==> src/rtl/serial_add_seq.sv <==
// serial_add_seq: bit-serial add/subtract sequencer.
// One full-adder cell is walked across two latched 8-bit operands,
// LSB first, one bit per clock. The running carry lives in a flop and
// bit_sel drives the 8:1 operand mux selects outside this block.
//
// Handshake: a start is accepted only on a clock edge where the FSM is
// in IDLE and clear is low; start at any other time is dropped (never
// queued). busy is high in RUN and DONE, and done is a one-cycle pulse
// in DONE. sum/cout/ovf are valid from the edge that enters DONE and
// are held until the next accepted start. clear beats start.
module serial_add_seq #(
  parameter int WIDTH = 8,
  parameter int SELW  = 3
) (
  input  logic             clk,
  input  logic             rst_n,
  input  logic             start,
  input  logic             clear,
  input  logic             sub,
  input  logic             cin,
  input  logic [WIDTH-1:0] a,
  input  logic [WIDTH-1:0] b,
  output logic [SELW-1:0]  bit_sel,
  output logic             busy,
  output logic             done,
  output logic [WIDTH-1:0] sum,
  output logic             cout,
  output logic             ovf,
  output logic [1:0]       state_dbg
);

  typedef enum logic [1:0] {
    S_IDLE = 2'd0,
    S_RUN  = 2'd1,
    S_DONE = 2'd2
  } state_e;

  localparam logic [SELW-1:0] LAST_BIT = SELW'(WIDTH - 1);
  localparam logic [SELW-1:0] SIGN_IN  = SELW'(WIDTH - 2);

  state_e           state_q, state_d;
  logic [SELW-1:0]  bit_sel_q, bit_sel_d;
  logic             carry_q, carry_d;
  logic             c7in_q, c7in_d;
  logic [WIDTH-1:0] op_a_q, op_a_d;
  logic [WIDTH-1:0] op_b_q, op_b_d;
  logic [WIDTH-1:0] sum_q, sum_d;
  logic             cout_q, cout_d;
  logic             ovf_q, ovf_d;

  logic             fa_a, fa_b, fa_s, fa_c;

  // Single full-adder cell fed by the currently selected operand bits.
  always_comb begin
    fa_a = op_a_q[bit_sel_q];
    fa_b = op_b_q[bit_sel_q];
    fa_s = fa_a ^ fa_b ^ carry_q;
    fa_c = (fa_a & fa_b) | (fa_a & carry_q) | (fa_b & carry_q);
  end

  // Next-state and datapath update; clear overrides everything else.
  always_comb begin
    state_d   = state_q;
    bit_sel_d = bit_sel_q;
    carry_d   = carry_q;
    c7in_d    = c7in_q;
    op_a_d    = op_a_q;
    op_b_d    = op_b_q;
    sum_d     = sum_q;
    cout_d    = cout_q;
    ovf_d     = ovf_q;
    if (clear) begin
      state_d   = S_IDLE;
      bit_sel_d = '0;
      carry_d   = 1'b0;
      c7in_d    = 1'b0;
      sum_d     = '0;
      cout_d    = 1'b0;
      ovf_d     = 1'b0;
    end else begin
      case (state_q)
        S_IDLE: begin
          if (start) begin
            // Subtract is a + ~b + 1, so the inverted operand and a forced
            // carry-in of 1 are set up here; cin is ignored for subtract.
            op_a_d    = a;
            op_b_d    = sub ? ~b : b;
            carry_d   = sub ? 1'b1 : cin;
            sum_d     = '0;
            bit_sel_d = '0;
            state_d   = S_RUN;
          end
        end
        S_RUN: begin
          sum_d[bit_sel_q] = fa_s;
          carry_d          = fa_c;
          if (bit_sel_q == SIGN_IN) begin
            c7in_d = fa_c;
          end
          if (bit_sel_q == LAST_BIT) begin
            cout_d  = fa_c;
            ovf_d   = c7in_q ^ fa_c;
            state_d = S_DONE;
          end else begin
            bit_sel_d = bit_sel_q + SELW'(1);
          end
        end
        S_DONE: begin
          bit_sel_d = '0;
          state_d   = S_IDLE;
        end
        default: begin
          state_d = S_IDLE;
        end
      endcase
    end
  end

  // State and datapath registers with asynchronous active-low reset.
  always_ff @(posedge clk or negedge rst_n) begin
    if (!rst_n) begin
      state_q   <= S_IDLE;
      bit_sel_q <= '0;
      carry_q   <= 1'b0;
      c7in_q    <= 1'b0;
      op_a_q    <= '0;
      op_b_q    <= '0;
      sum_q     <= '0;
      cout_q    <= 1'b0;
      ovf_q     <= 1'b0;
    end else begin
      state_q   <= state_d;
      bit_sel_q <= bit_sel_d;
      carry_q   <= carry_d;
      c7in_q    <= c7in_d;
      op_a_q    <= op_a_d;
      op_b_q    <= op_b_d;
      sum_q     <= sum_d;
      cout_q    <= cout_d;
      ovf_q     <= ovf_d;
    end
  end

  assign bit_sel   = bit_sel_q;
  assign busy      = (state_q != S_IDLE);
  assign done      = (state_q == S_DONE);
  assign sum       = sum_q;
  assign cout      = cout_q;
  assign ovf       = ovf_q;
  assign state_dbg = state_q;

endmodule
==> config.mk <==
export PLATFORM = asap7
export DESIGN_NAME = serial_add_seq
export DESIGN_NICKNAME = d
export VERILOG_FILES = /design/src/rtl/serial_add_seq.sv
export SDC_FILE = /design/constraint.sdc
export NUM_CORES = 1
export LEC_CHECK = 0
export BUFFER_PORTS_ARGS = -buffer_cell BUFx2_ASAP7_75t_R
export CAP_MARGIN = 20
export CORE_MARGIN = 1
export CORE_UTILIZATION = 61
export CORNER = BC
export CTS_CLUSTER_SIZE = 8
export DETAILED_ROUTE_END_ITERATION = 12
export PLACE_DENSITY = 0.87
export RECOVER_POWER = 25
export SKIP_CTS_REPAIR_TIMING = 1
export SLEW_MARGIN = 10
export SYNTH_ARGS = -nofsm -noshare
export SYNTH_HDL_FRONTEND = slang
export SYNTH_SLANG_ARGS = --single-unit
==> constraint.sdc <==
# times in ps, capacitances in fF
create_clock -name clk -period 430 [get_ports clk]
set_input_delay 129 -clock clk [delete_from_list [all_inputs] [get_ports clk]]
set_output_delay 129 -clock clk [all_outputs]
set_load 1 [all_outputs]
==> asap7_excerpts/config.mk <==
# From asap7/config.mk (excerpt)
# The design's config.mk overrides what is set with ?=.
export DONT_USE_CELLS          = *x1p*_ASAP7* *xp*_ASAP7*
export DONT_USE_CELLS          += SDF* ICG*
export MIN_ROUTING_LAYER       ?= M2
export MIN_CLK_ROUTING_LAYER   ?= M4
export MAX_ROUTING_LAYER       ?= M7
==> asap7_excerpts/tech.lef <==
# From asap7/lef/asap7_tech_1x_201209.lef (excerpt)
LAYER M2
  TYPE ROUTING ;
  DIRECTION HORIZONTAL ;
  WIDTH 0.018 ;
  PITCH 0.045 0.036 ;
END M2
LAYER M3
  TYPE ROUTING ;
  DIRECTION VERTICAL ;
  PITCH 0.036 ;
  WIDTH 0.018 ;
END M3
LAYER M4
  TYPE ROUTING ;
  DIRECTION HORIZONTAL ;
  PITCH 0.048 ;
  WIDTH 0.024 ;
END M4
LAYER M5
  TYPE ROUTING ;
  DIRECTION VERTICAL ;
  PITCH 0.048 ;
  WIDTH 0.024 ;
END M5
LAYER M6
  TYPE ROUTING ;
  DIRECTION HORIZONTAL ;
  PITCH 0.064 ;
  WIDTH 0.032 ;
END M6
LAYER M7
  TYPE ROUTING ;
  DIRECTION VERTICAL ;
  PITCH 0.064 ;
  WIDTH 0.032 ;
  TYPE ROUTING ;
  DIRECTION VERTICAL ;
END M7
# From asap7/lef/asap7sc7p5t_28_R_1x_220121a.lef (excerpt)
SITE asap7sc7p5t
  CLASS CORE ;
  SIZE 0.054 BY 0.270 ;
END asap7sc7p5t
==> asap7_excerpts/setRC.tcl <==
# From asap7/setRC.tcl (excerpt)
# Resistance in kohm and capacitance in fF, per um of wire. Final timing uses extracted values instead.
set_layer_rc -layer M2 -resistance 4.62311E-02 -capacitance 1.84542E-01
set_layer_rc -layer M3 -resistance 3.63251E-02 -capacitance 1.53955E-01
set_layer_rc -layer M4 -resistance 2.03083E-02 -capacitance 1.89434E-01
set_layer_rc -layer M5 -resistance 1.93005E-02 -capacitance 1.71593E-01
set_layer_rc -layer M6 -resistance 1.18619E-02 -capacitance 1.76146E-01
set_layer_rc -layer M7 -resistance 1.25311E-02 -capacitance 1.47030E-01
set_wire_rc -signal -resistance 3.23151E-02 -capacitance 1.73323E-01
set_wire_rc -clock -resistance 5.13971E-02 -capacitance 1.44549E-01
==> asap7_excerpts/cells.lib <==
/* An excerpt, not the whole library; the values are those that the flow read. Cells: for some kinds
   of gate, the type with the most instances after synthesis of run 1. Some cells of the worst setup
   path after layout of run 1 are included. Some of that path's arcs have their delay table, with
   only the index points near the path's slews and loads. Where several tables fit an arc's edges,
   the slowest sets its delay; tables that set no delay on this path are left out. All files have
   the units and conditions of the first. Other cells, attributes and tables are omitted. */
/* asap7/lib/NLDM/asap7sc7p5t_AO_RVT_FF_nldm_211120.lib.gz */
library (asap7sc7p5t_AO_RVT_FF_nldm_211120) {
  delay_model : table_lookup;
  capacitive_load_unit (1,ff);
  leakage_power_unit : "1pW";
  time_unit : "1ps";
  voltage_unit : "1V";
  input_threshold_pct_fall : 50;
  input_threshold_pct_rise : 50;
  nom_temperature : 0;
  nom_voltage : 0.77;
  output_threshold_pct_fall : 50;
  output_threshold_pct_rise : 50;
  slew_lower_threshold_pct_fall : 10;
  slew_lower_threshold_pct_rise : 10;
  slew_upper_threshold_pct_fall : 90;
  slew_upper_threshold_pct_rise : 90;
  operating_conditions (PVT_0P77V_0C) {
    process : 1;
    temperature : 0;
    voltage : 0.77;
  }
  lu_table_template (delay_template_7x7_x1) {
    variable_1 : input_net_transition;
    variable_2 : total_output_net_capacitance;
  }
  cell (AO32x1_ASAP7_75t_R) {
    area : 0.11664;
    leakage_power () {
      value : 81.0493;
    }
    pin (Y) {
      direction : output;
      function : "(A1 * A2 * A3) + (B1 * B2)";
      timing () {
        related_pin : "A3";
        timing_sense : positive_unate;
        timing_type : combinational;
        when : "(A1 * A2 * !B1 * !B2)";
        cell_rise (delay_template_7x7_x1) {
          index_1 ("10, 20, 40, 80");
          index_2 ("0.72, 1.44");
          values ( \
            "17.8374, 20.3667", \
            "19.0738, 21.6001", \
            "21.0065, 23.5416", \
            "23.6356, 26.2717" \
          );
        }
      }
    }
    pin (A1) {
      direction : input;
      capacitance : 0.555933;
      rise_capacitance : 0.551033;
      fall_capacitance : 0.555933;
    }
    pin (A2) {
      direction : input;
      capacitance : 0.469737;
      rise_capacitance : 0.469737;
      fall_capacitance : 0.466388;
    }
    pin (A3) {
      direction : input;
      capacitance : 0.517448;
      rise_capacitance : 0.517448;
      fall_capacitance : 0.513832;
    }
    pin (B1) {
      direction : input;
      capacitance : 0.485909;
      rise_capacitance : 0.485159;
      fall_capacitance : 0.485909;
    }
    pin (B2) {
      direction : input;
      capacitance : 0.443089;
      rise_capacitance : 0.443089;
      fall_capacitance : 0.437955;
    }
  }
}
/* asap7/lib/NLDM/asap7sc7p5t_INVBUF_RVT_FF_nldm_220122.lib.gz */
library (asap7sc7p5t_INVBUF_RVT_FF_nldm_211120) {
  cell (INVx1_ASAP7_75t_R) {
    area : 0.04374;
    leakage_power () {
      value : 32.6162;
    }
    pin (Y) {
      direction : output;
      function : "!A";
    }
    pin (A) {
      direction : input;
      capacitance : 0.683716;
      rise_capacitance : 0.683678;
      fall_capacitance : 0.683716;
    }
  }
}
/* asap7/lib/NLDM/asap7sc7p5t_OA_RVT_FF_nldm_211120.lib.gz */
library (asap7sc7p5t_OA_RVT_FF_nldm_211120) {
  cell (OA21x2_ASAP7_75t_R) {
    area : 0.10206;
    leakage_power () {
      value : 118.393;
    }
    pin (Y) {
      direction : output;
      function : "(A1 * B) + (A2 * B)";
    }
    pin (A1) {
      direction : input;
      capacitance : 0.618357;
      rise_capacitance : 0.61012;
      fall_capacitance : 0.618357;
    }
    pin (A2) {
      direction : input;
      capacitance : 0.64849;
      rise_capacitance : 0.64849;
      fall_capacitance : 0.648421;
    }
    pin (B) {
      direction : input;
      capacitance : 0.636321;
      rise_capacitance : 0.636321;
      fall_capacitance : 0.629252;
    }
  }
}
/* asap7/lib/NLDM/asap7sc7p5t_SIMPLE_RVT_FF_nldm_211120.lib.gz */
library (asap7sc7p5t_SIMPLE_RVT_FF_nldm_250407) {
  lu_table_template (delay_template_7x7) {
    variable_1 : input_net_transition;
    variable_2 : total_output_net_capacitance;
  }
  cell (AND3x1_ASAP7_75t_R) {
    area : 0.08748;
    pin (Y) {
      direction : output;
      function : "(A * B * C)";
      timing () {
        related_pin : "B";
        timing_sense : positive_unate;
        timing_type : combinational;
        cell_rise (delay_template_7x7) {
          index_1 ("40, 80, 160");
          index_2 ("1.44, 2.88, 5.76");
          values ( \
            "24.9614, 29.5257, 37.6974", \
            "28.9676, 33.5729, 41.7565", \
            "34.6854, 39.4779, 47.7063" \
          );
        }
      }
    }
    pin (A) {
      direction : input;
      capacitance : 0.653322;
      rise_capacitance : 0.652422;
      fall_capacitance : 0.653322;
    }
    pin (B) {
      direction : input;
      capacitance : 0.612447;
      rise_capacitance : 0.612447;
      fall_capacitance : 0.601276;
    }
    pin (C) {
      direction : input;
      capacitance : 0.645417;
      rise_capacitance : 0.645417;
      fall_capacitance : 0.633478;
    }
  }
  cell (FAx1_ASAP7_75t_R) {
    area : 0.20412;
    pin (CON) {
      direction : output;
      function : "(!A * !B) + (!A * !CI) + (!B * !CI)";
    }
    pin (SN) {
      direction : output;
      function : "(A * B * !CI) + (A * !B * CI) + (!A * B * CI) + (!A * !B * !CI)";
      timing () {
        related_pin : "B";
        timing_sense : positive_unate;
        timing_type : combinational;
        when : "(A * !CI)";
        cell_rise (delay_template_7x7) {
          index_1 ("10, 20");
          index_2 ("2.88, 5.76");
          values ( \
            "51.902, 86.2479", \
            "54.8594, 89.2784" \
          );
        }
      }
    }
    pin (A) {
      direction : input;
      capacitance : 2.04328;
      rise_capacitance : 2.04328;
      fall_capacitance : 2.0414;
    }
    pin (B) {
      direction : input;
      capacitance : 2.24198;
      rise_capacitance : 2.23871;
      fall_capacitance : 2.24198;
    }
    pin (CI) {
      direction : input;
      capacitance : 1.65129;
      rise_capacitance : 1.64904;
      fall_capacitance : 1.65129;
    }
  }
  cell (NAND2x1_ASAP7_75t_R) {
    area : 0.08748;
    cell_leakage_power : 73.0228;
    leakage_power () {
      value : 73.0228;
    }
    pin (Y) {
      direction : output;
      function : "(!A) + (!B)";
      timing () {
        related_pin : "A";
        timing_sense : negative_unate;
        timing_type : combinational;
        cell_rise (delay_template_7x7) {
          index_1 ("10, 20");
          index_2 ("0.72, 1.44, 2.88, 5.76");
          values ( \
            "9.39398, 11.4082, 15.3268, 23.0008", \
            "12.2943, 14.6909, 18.764, 26.4519" \
          );
        }
      }
    }
    pin (A) {
      direction : input;
      capacitance : 1.07898;
      rise_capacitance : 1.07898;
      fall_capacitance : 1.04531;
    }
    pin (B) {
      direction : input;
      capacitance : 1.08055;
      rise_capacitance : 1.07894;
      fall_capacitance : 1.08055;
    }
  }
  cell (OR3x1_ASAP7_75t_R) {
    area : 0.08748;
    pin (Y) {
      direction : output;
      function : "(A) + (B) + (C)";
      timing () {
        related_pin : "C";
        timing_sense : positive_unate;
        timing_type : combinational;
        cell_fall (delay_template_7x7) {
          index_1 ("5, 10");
          index_2 ("0.72, 1.44");
          values ( \
            "19.7481, 22.3152", \
            "20.6325, 23.1986" \
          );
        }
      }
    }
    pin (A) {
      direction : input;
      capacitance : 0.653695;
      rise_capacitance : 0.653695;
      fall_capacitance : 0.652467;
    }
    pin (B) {
      direction : input;
      capacitance : 0.613187;
      rise_capacitance : 0.60146;
      fall_capacitance : 0.613187;
    }
    pin (C) {
      direction : input;
      capacitance : 0.646268;
      rise_capacitance : 0.633163;
      fall_capacitance : 0.646268;
    }
  }
}
/* asap7/lib/NLDM/asap7sc7p5t_SEQ_RVT_FF_nldm_220123.lib */
library (asap7sc7p5t_SEQ_RVT_FF_nldm_220123) {
  lu_table_template (delay_template_7x7) {
    variable_1 : input_net_transition;
    variable_2 : total_output_net_capacitance;
  }
  cell (DFFASRHQNx1_ASAP7_75t_R) {
    area : 0.37908;
    leakage_power () {
      value : 190.671;
    }
    pin (QN) {
      direction : output;
      function : "IQN";
      timing () {
        related_pin : "CLK";
        timing_sense : non_unate;
        timing_type : rising_edge;
        cell_rise (delay_template_7x7) {
          index_1 ("20, 40");
          index_2 ("11.52, 23.04");
          values ( \
            "76.7139, 107.432", \
            "80.6348, 111.372" \
          );
        }
      }
    }
    pin (CLK) {
      direction : input;
      capacitance : 0.503152;
      rise_capacitance : 0.503152;
      fall_capacitance : 0.502958;
    }
    pin (D) {
      direction : input;
      capacitance : 0.623429;
      rise_capacitance : 0.623429;
      fall_capacitance : 0.620511;
    }
    pin (RESETN) {
      direction : input;
      capacitance : 0.802909;
      rise_capacitance : 0.802909;
      fall_capacitance : 0.800303;
    }
    pin (SETN) {
      direction : input;
      capacitance : 1.16446;
      rise_capacitance : 1.16211;
      fall_capacitance : 1.16446;
    }
    ff (IQN,IQNN) {
      clear : "!SETN";
      clocked_on : "CLK";
      next_state : "!D";
      preset : "!RESETN";
    }
  }
}
# Cells and area after synthesis of run 1, for the excerpt's cell types
synth_cells_by_type:
  columns: ["lib_cell", "count", "total_area_um2"]
  rows:
  - ["DFFASRHQNx1", 33, 12.510]
  - ["NAND2x1", 25, 2.187]
  - ["INVx1", 25, 1.094]
  - ["AO32x1", 16, 1.866]
  - ["OA21x2", 13, 1.327]
  - ["OR3x1", 11, 0.962]
  - ["AND3x1", 8, 0.700]
  - ["FAx1", 1, 0.204]
  - ["other types (21)", 64, 7.305]
  - ["total", 196, 28.154]

# Slew, load and delay along the final worst setup path of run 1
# With extracted wires. A load is pins plus wire; the timer also models wire resistance, so a delay can differ from the table's value at that load.
layout_launch:
  kind: "register to register"
  launch_clock_arrival_ps: 39.2
layout_path_arcs:
  columns: ["lib_cell", "pins", "edge_in_out", "input_wire_delay_ps", "input_slew_ps", "load_fF", "cell_delay_ps"]
  rows:
  - ["DFFASRHQNx1", "CLK to QN", "rise to rise", 0.0, 25.8, 15.63, 88.0]
  - ["INVx2", "A to Y", "rise to fall", 0.7, 104.3, 7.17, 28.5]
  - ["OA211x2", "B to Y", "fall to fall", 0.4, 39.7, 0.79, 35.8]
  - ["OR3x1", "C to Y", "fall to fall", 0.1, 9.5, 1.37, 22.8]
  - ["NAND2x1", "A to Y", "fall to rise", 0.2, 12.7, 2.30, 14.6]
  - ["FAx1", "B to SN", "rise to rise", 0.1, 19.5, 3.77, 64.7]
  - ["AND3x1", "B to Y", "rise to rise", 0.6, 80.6, 2.60, 32.6]
  - ["AO32x1", "A3 to Y", "rise to rise", 0.2, 21.5, 0.84, 19.6]
layout_path_end:
  arrival_time_ps: 348.1
  required_time_ps: 455.4
  slack_ps: 107.3

==> summary.md, run 1 <==
| Metric | Value |
|---|---|
| # clock sinks | 33 |
| Min Clock Period, post-route | 322.7 ps |
| Clock skew | 3.800 ps |
| Worst hold path class | flip-flop to flip-flop |
| Io pins | 39 |
| Worst setup path start | bit_sel[1] |
| Post-Synthesis Cell Area | 28.15 µm² |
| Outcome | completed |
| FMAX | 3.099 GHz |
| Arrival @ worst endpoint | 348 ps |
| Routed len/inst | 1.733 µm |
| Synth area leader | DFFASRHQNx1 |
| Endpoints failing setup | 0 |
| Post-Synthesis Cells | 196 |
| Worst Path Required | 455 ps |
| H-Tree Depth | 2 |
| Leak | 16.45 nW |
| DR iter-0 viols | 39 |
| M4 WL | 72 µm |
| Worst r2r src | bit_sel[1] |
| RSZ-0062 raised after global routing | false |
| Longest Clk Path Bufs | 2 |
| Gr ovfl total | 0 |
| Via count | 2097 |
| FP Rows | 24 |
| Fraction of layout cells with a size suffix above 1 | 0.3194 |
| Router iterations before antenna repair | 4 |
| Post-layout nets | 285 |
| N_diodes | 0 |
| Skew-Pair Late Insertion Delay | 39 ps |
| Worst-path fanout max | 17 |
| Rel. slew slack | 0.4425 |
| Synth warnings | 1 |
| Synth area leaders | DFFASRHQNx1, NAND2x1, AO32x1, OA21x2, XOR2x2 |
| Overall routing resource usage | 0.08915 |
| Sequential share of the synthesized area | 0.4443 |
| Pins Over Slew Limit | 0 |
| IO buf count | 38 |
| Initial Util | 0.6437 |
| PwrDens | 8826 nW/µm² |
| Largest net degree at the start of global routing | 34 |
| Dpl ws | 118.8 ps |
| Worst setup path class | flip-flop to flip-flop |
| Top_reg_cell synth | DFFASRHQNx1 |
| Synth unique cells | 29 |
| Die area | 77.32 µm² |
| Max IR drop VDD | 2.038 mV |
| Num CTS Buffers | 5 |
| TritonCTS clock tree | built |
| Antenna Nets Post-Route | 0 |
| Util after Layout | 0.7650 |
| Average size of a mapped cell | 0.1436 µm² |
| Placer Congestion | 0.5295 |
| Vias in the first global route | 1964 |
| Worst Hold Slack | 46.60 ps |
| Hold wc startpoint | sum[4] |
| Top-count cell post-synth | DFFASRHQNx1 |
| HPWL Detailed | 387 µm |
| Slew @ Worst Pin | 178.4 ps |
| CTS Root Cell | BUFx2 |
| Async set-reset flop share out of synthesis | 1.000 |
| Crit end category | flip-flop |
| Top cells by count, synth | DFFASRHQNx1, INVx1, NAND2x1 |
| Setup TNS | 0 ps |
| Die Wd | 8.793 µm |
| M3 routed WL | 265 µm |
| DRT M2 WL | 175 µm |
| Core area | 43.74 µm² |
| Residual DRC | 0 |
| Synth Register Bits | 33 |
| Top-area cell type share of the netlist area | 0.4443 |
| Setup ws final | 107.3 ps |
| Detailed Route WL | 539 µm |
| CP startpoint kind | flip-flop |
| Clock slew at reported path FFs | 26 ps |
| Area Overhead vs Synth | 18.85% |
| Fin crit share | 0.7505 |
| Max-cap violations | 0 |
| Post-DR vias/cell | 6.743 |
| Die Y | 8.793 µm |
| First-pass GRT wire length | 870 µm |
| Final Hold Fails | 0 |
[cell families after synthesis]
| group | count (synthesis) | share of synthesized area |
|---|---|---|
| buf+inv | 39 | 0.08856 |
| other cells | 1 | 0.001554 |
| flops | 33 | 0.4443 |
| compound gates | 52 | 0.2077 |
| xor+xnor | 9 | 0.05127 |
| fa+ha+maj | 1 | 0.007250 |
| simple gates | 61 | 0.1994 |
[worst max-delay path, cell delays in order, from the launching register on]
cell,delay (ps)
DFFASRHQNx1,88
INVx2,29
OA211x2,36
OR3x1,23
NAND2x1,15
FAx1,65
AND3x1,33
AO32x1,20
[layout by cell type (no fill, tap or decap), drive strengths merged, types with 4 or more instances in the layout]
master	instances
OA211	8
DFFASRHQN	33
AND3	8
XOR2	8
NOR2	5
OR3	11
AO21	8
NAND2	25
BUF	46
AND2	5
OAI22	4
INV	28
AO32	16
OA21	13
TIEHI	33
AND4	5
[power by group]
group	switching, mW	leakage (nW)	internal, mW	total, mW
Sequential	0.0111	3.66	0.103	0.114
Clock	0.0421	0.739	0.0484	0.0906
Combinational	0.0450	12.0	0.0456	0.0906
[state kept, by name, indices dropped and copies added (netlist names)]
| signal | cells |
|---|---|
| bit_sel | 3 |
| op_a_q | 8 |
| c7in_q | 1 |
| state_dbg | 2 |
| cout | 1 |
| op_b_q | 8 |
| carry_q | 1 |
| ovf | 1 |
| sum | 8 |
[worst paths after layout]
check,end,slack [ps],cells after the start
hold reg to reg,sum[4],47,2
setup / recovery,sum[1],107,7
setup reg to reg,sum[1],107,7
max in group asynchronous,op_b_q[4],303,1
min in group asynchronous,ovf,106,1
hold / removal,sum[4],47,2
[through the flow]
step / power (mW) / std cells / area, µm²
global placement: 0.2053 / 303 / 32.54
finish: 0.2953 / 311 / 33.46
global route: 0.3022 / 311 / 33.46
floorplan: 0.1931 / 228 / 29.55
detailed placement: 0.2065 / 303 / 32.54
CTS: 0.2946 / 311 / 33.46
[area by class of cell]
class | instances | area, µm²
multi-input combinational | 123 | 13.11
sequential | 33 | 12.51
fill | 236 | 10.28
timing repair buffer | 39 | 2.858
tie | 33 | 1.443
tap | 48 | 1.400
inverter | 27 | 1.225
clock buffer | 7 | 0.8311
clock inverter | 1 | 0.08748
[metal layers]
layer	part of all wire	up-vias	track usage
M7	0	-	0
M6	0	0	0
M5	0.048	0	0.04097
M4	0.13	30	0.03646
M3	0.49	171	0.1682
M2	0.32	1121	0.1939
M1	-	775	-
(Power assumes the default switching activity.)
==> run 2, diff against run 1 <==
--- a/config.mk
+++ b/config.mk
@@ -8,11 +8,11 @@
 export BUFFER_PORTS_ARGS = -buffer_cell BUFx2_ASAP7_75t_R
 export CAP_MARGIN = 20
 export CORE_MARGIN = 1
-export CORE_UTILIZATION = 61
+export CORE_UTILIZATION = 56
 export CORNER = BC
 export CTS_CLUSTER_SIZE = 8
 export DETAILED_ROUTE_END_ITERATION = 12
-export PLACE_DENSITY = 0.87
+export PLACE_DENSITY = 0.81
 export RECOVER_POWER = 25
 export SKIP_CTS_REPAIR_TIMING = 1
 export SLEW_MARGIN = 10
==> constraint.sdc (replaced) <==
# times in ps, capacitances in fF
create_clock -name clk -period 320 [get_ports clk]
set_input_delay 96 -clock clk [delete_from_list [all_inputs] [get_ports clk]]
set_output_delay 96 -clock clk [all_outputs]
set_load 1 [all_outputs]
==> summary.md, run 2 (synthesis gave the netlist of run 1 again) <==
| Metric | Value |
|---|---|
| N_diodes | 0 |
| Area Overhead vs Synth | 21.49% |
| Final Hold Fails | 0 |
| H-Tree Depth | 2 |
| Fin cells | 321 |
| FMAX | 3.446 GHz |
| First-pass GRT wire length | 865 µm |
| CTS Root Cell | BUFx2 |
| Via count | 2077 |
| Fin crit share | 0.9070 |
| Detailed Route WL | 519 µm |
| Longest Clk Path Bufs | 2 |
| FP Rows | 25 |
| Die Y | 9.090 µm |
| Gr ovfl total | 0 |
| Residual DRC | 0 |
| IO buf count | 38 |
| Vias in the first global route | 2025 |
| TritonCTS clock tree | built |
| Fraction of layout cells with a size suffix above 1 | 0.3395 |
| Clock skew | 3.964 ps |
| Clock slew at reported path FFs | 22 ps |
| Arrival @ worst endpoint | 315 ps |
| DR iter-0 viols | 59 |
| Most common cell after layout, fill and taps aside | BUFx2 |
| Worst Hold Slack | 46.38 ps |
| Worst-path fanout max | 12 |
| # clock sinks | 33 |
| Worst hold path class | flip-flop to flip-flop |
| Post-layout nets | 293 |
| Largest net degree at the start of global routing | 34 |
| Area of the multi-input gates | 13.11 µm² |
| PwrDens | 11550 nW/µm² |
| Die area | 82.63 µm² |
| Slew @ Worst Pin | 104.4 ps |
| Io pins | 39 |
| Max-cap violations | 0 |
| Routed len/inst | 1.617 µm |
| Design Area, Final | 34.20 µm² |
| Post-DR vias/cell | 6.470 |
| Leak | 17.40 nW |
| Router iterations before antenna repair | 4 |
| Most frequent cells in the layout | BUFx2, DFFASRHQNx1, TIEHIx1 |
| Die Wd | 9.090 µm |
| Overall routing resource usage | 0.08419 |
| Rel. slew slack | 0.6737 |
| Placer Congestion | 0.5235 |
| Num CTS Buffers | 5 |
| Setup TNS | 0 ps |
| Worst Path Required | 344 ps |
| Initial Util | 0.5942 |
| CP startpoint kind | flip-flop |
| Pins Over Slew Limit | 0 |
| Max IR drop VDD | 2.324 mV |
| Core area | 47.39 µm² |
| Crit end category | flip-flop |
| Outcome | completed |
| Worst setup path class | flip-flop to flip-flop |
| Register area | 12.51 µm² |
| Skew-Pair Late Insertion Delay | 38 ps |
| Placement Cell Area | 33.30 µm² |
| Placed Instances | 313 |
| RSZ-0062 raised after global routing | false |
| Antenna Nets Post-Route | 0 |
| Endpoints failing setup | 0 |
| Min Clock Period, post-route | 290.2 ps |
| HPWL Detailed | 389.4 µm |
| Fillers | 280 |
==> run 2: changes by cell type in the layout (fill, tap and decap cells not counted) <==
cell	previous run	this run
BUFx3	1	9
INVx4	1	0
BUFx2	43	44
==> run 2: area by class of cell <==
cell class	instances	area share
tie cells	33	0.04220
inverters	27	0.03581
well taps	50	0.04263
clock buffers	8	0.02643
multi-input cells	123	0.3832
flip-flops and latches	33	0.3657
repair buffers	47	0.1040
==> run 2: worst paths after layout <==
kind | from | endpoint | slack [ps] | cells after the start
max in group asynchronous | rst_n | op_b_q[6] | 224 | 1
setup / recovery | bit_sel[1] | sum[4] | 30 | 7
hold / removal | sum[5] | sum[5] | 46 | 2
min in group asynchronous | rst_n | cout | 73 | 1
hold reg to reg | sum[5] | sum[5] | 46 | 2
setup reg to reg | bit_sel[1] | sum[4] | 30 | 7
==> run 2: critical path: stages (launching register included) <==
cell and delay, ps:
DFFASRHQNx1 74, INVx2 19, OA211x2 31, OR3x1 22, NAND2x1 15, FAx1 63, AND3x1 32, AO32x1 20
==> run 2: metal layers <==
layer  GRT usage  wire (µm)  share of wire  vias to the layer above
M3        0.1615        250           0.48                      136
M1             -          -              -                      791
M4       0.02792         58           0.11                       26
M2        0.1839        181           0.35                     1124
M5       0.04004         28          0.054                        0
M7             0          0              0                        -
M6             0          0              0                        0
==> run 2: power by group <==
part / switching (mW) / internal [mW]
clock network: 0.0521 / 0.0669
logic: 0.0597 / 0.0629
registers: 0.0149 / 0.139
total: 0.127 / 0.268
==> run 2: stage by stage <==
step	setup WS, ps	util	total power [mW]
6_report	29.77	0.7218	0.3951
4_1_cts	31.64	0.7218	0.3961
2_1_floorplan	60.29	-	0.2594
3_5_place_dp	36.93	0.7028	0.2793
3_3_place_gp	43.83	0.7028	0.2784
5_1_grt	21.81	0.7218	0.4063
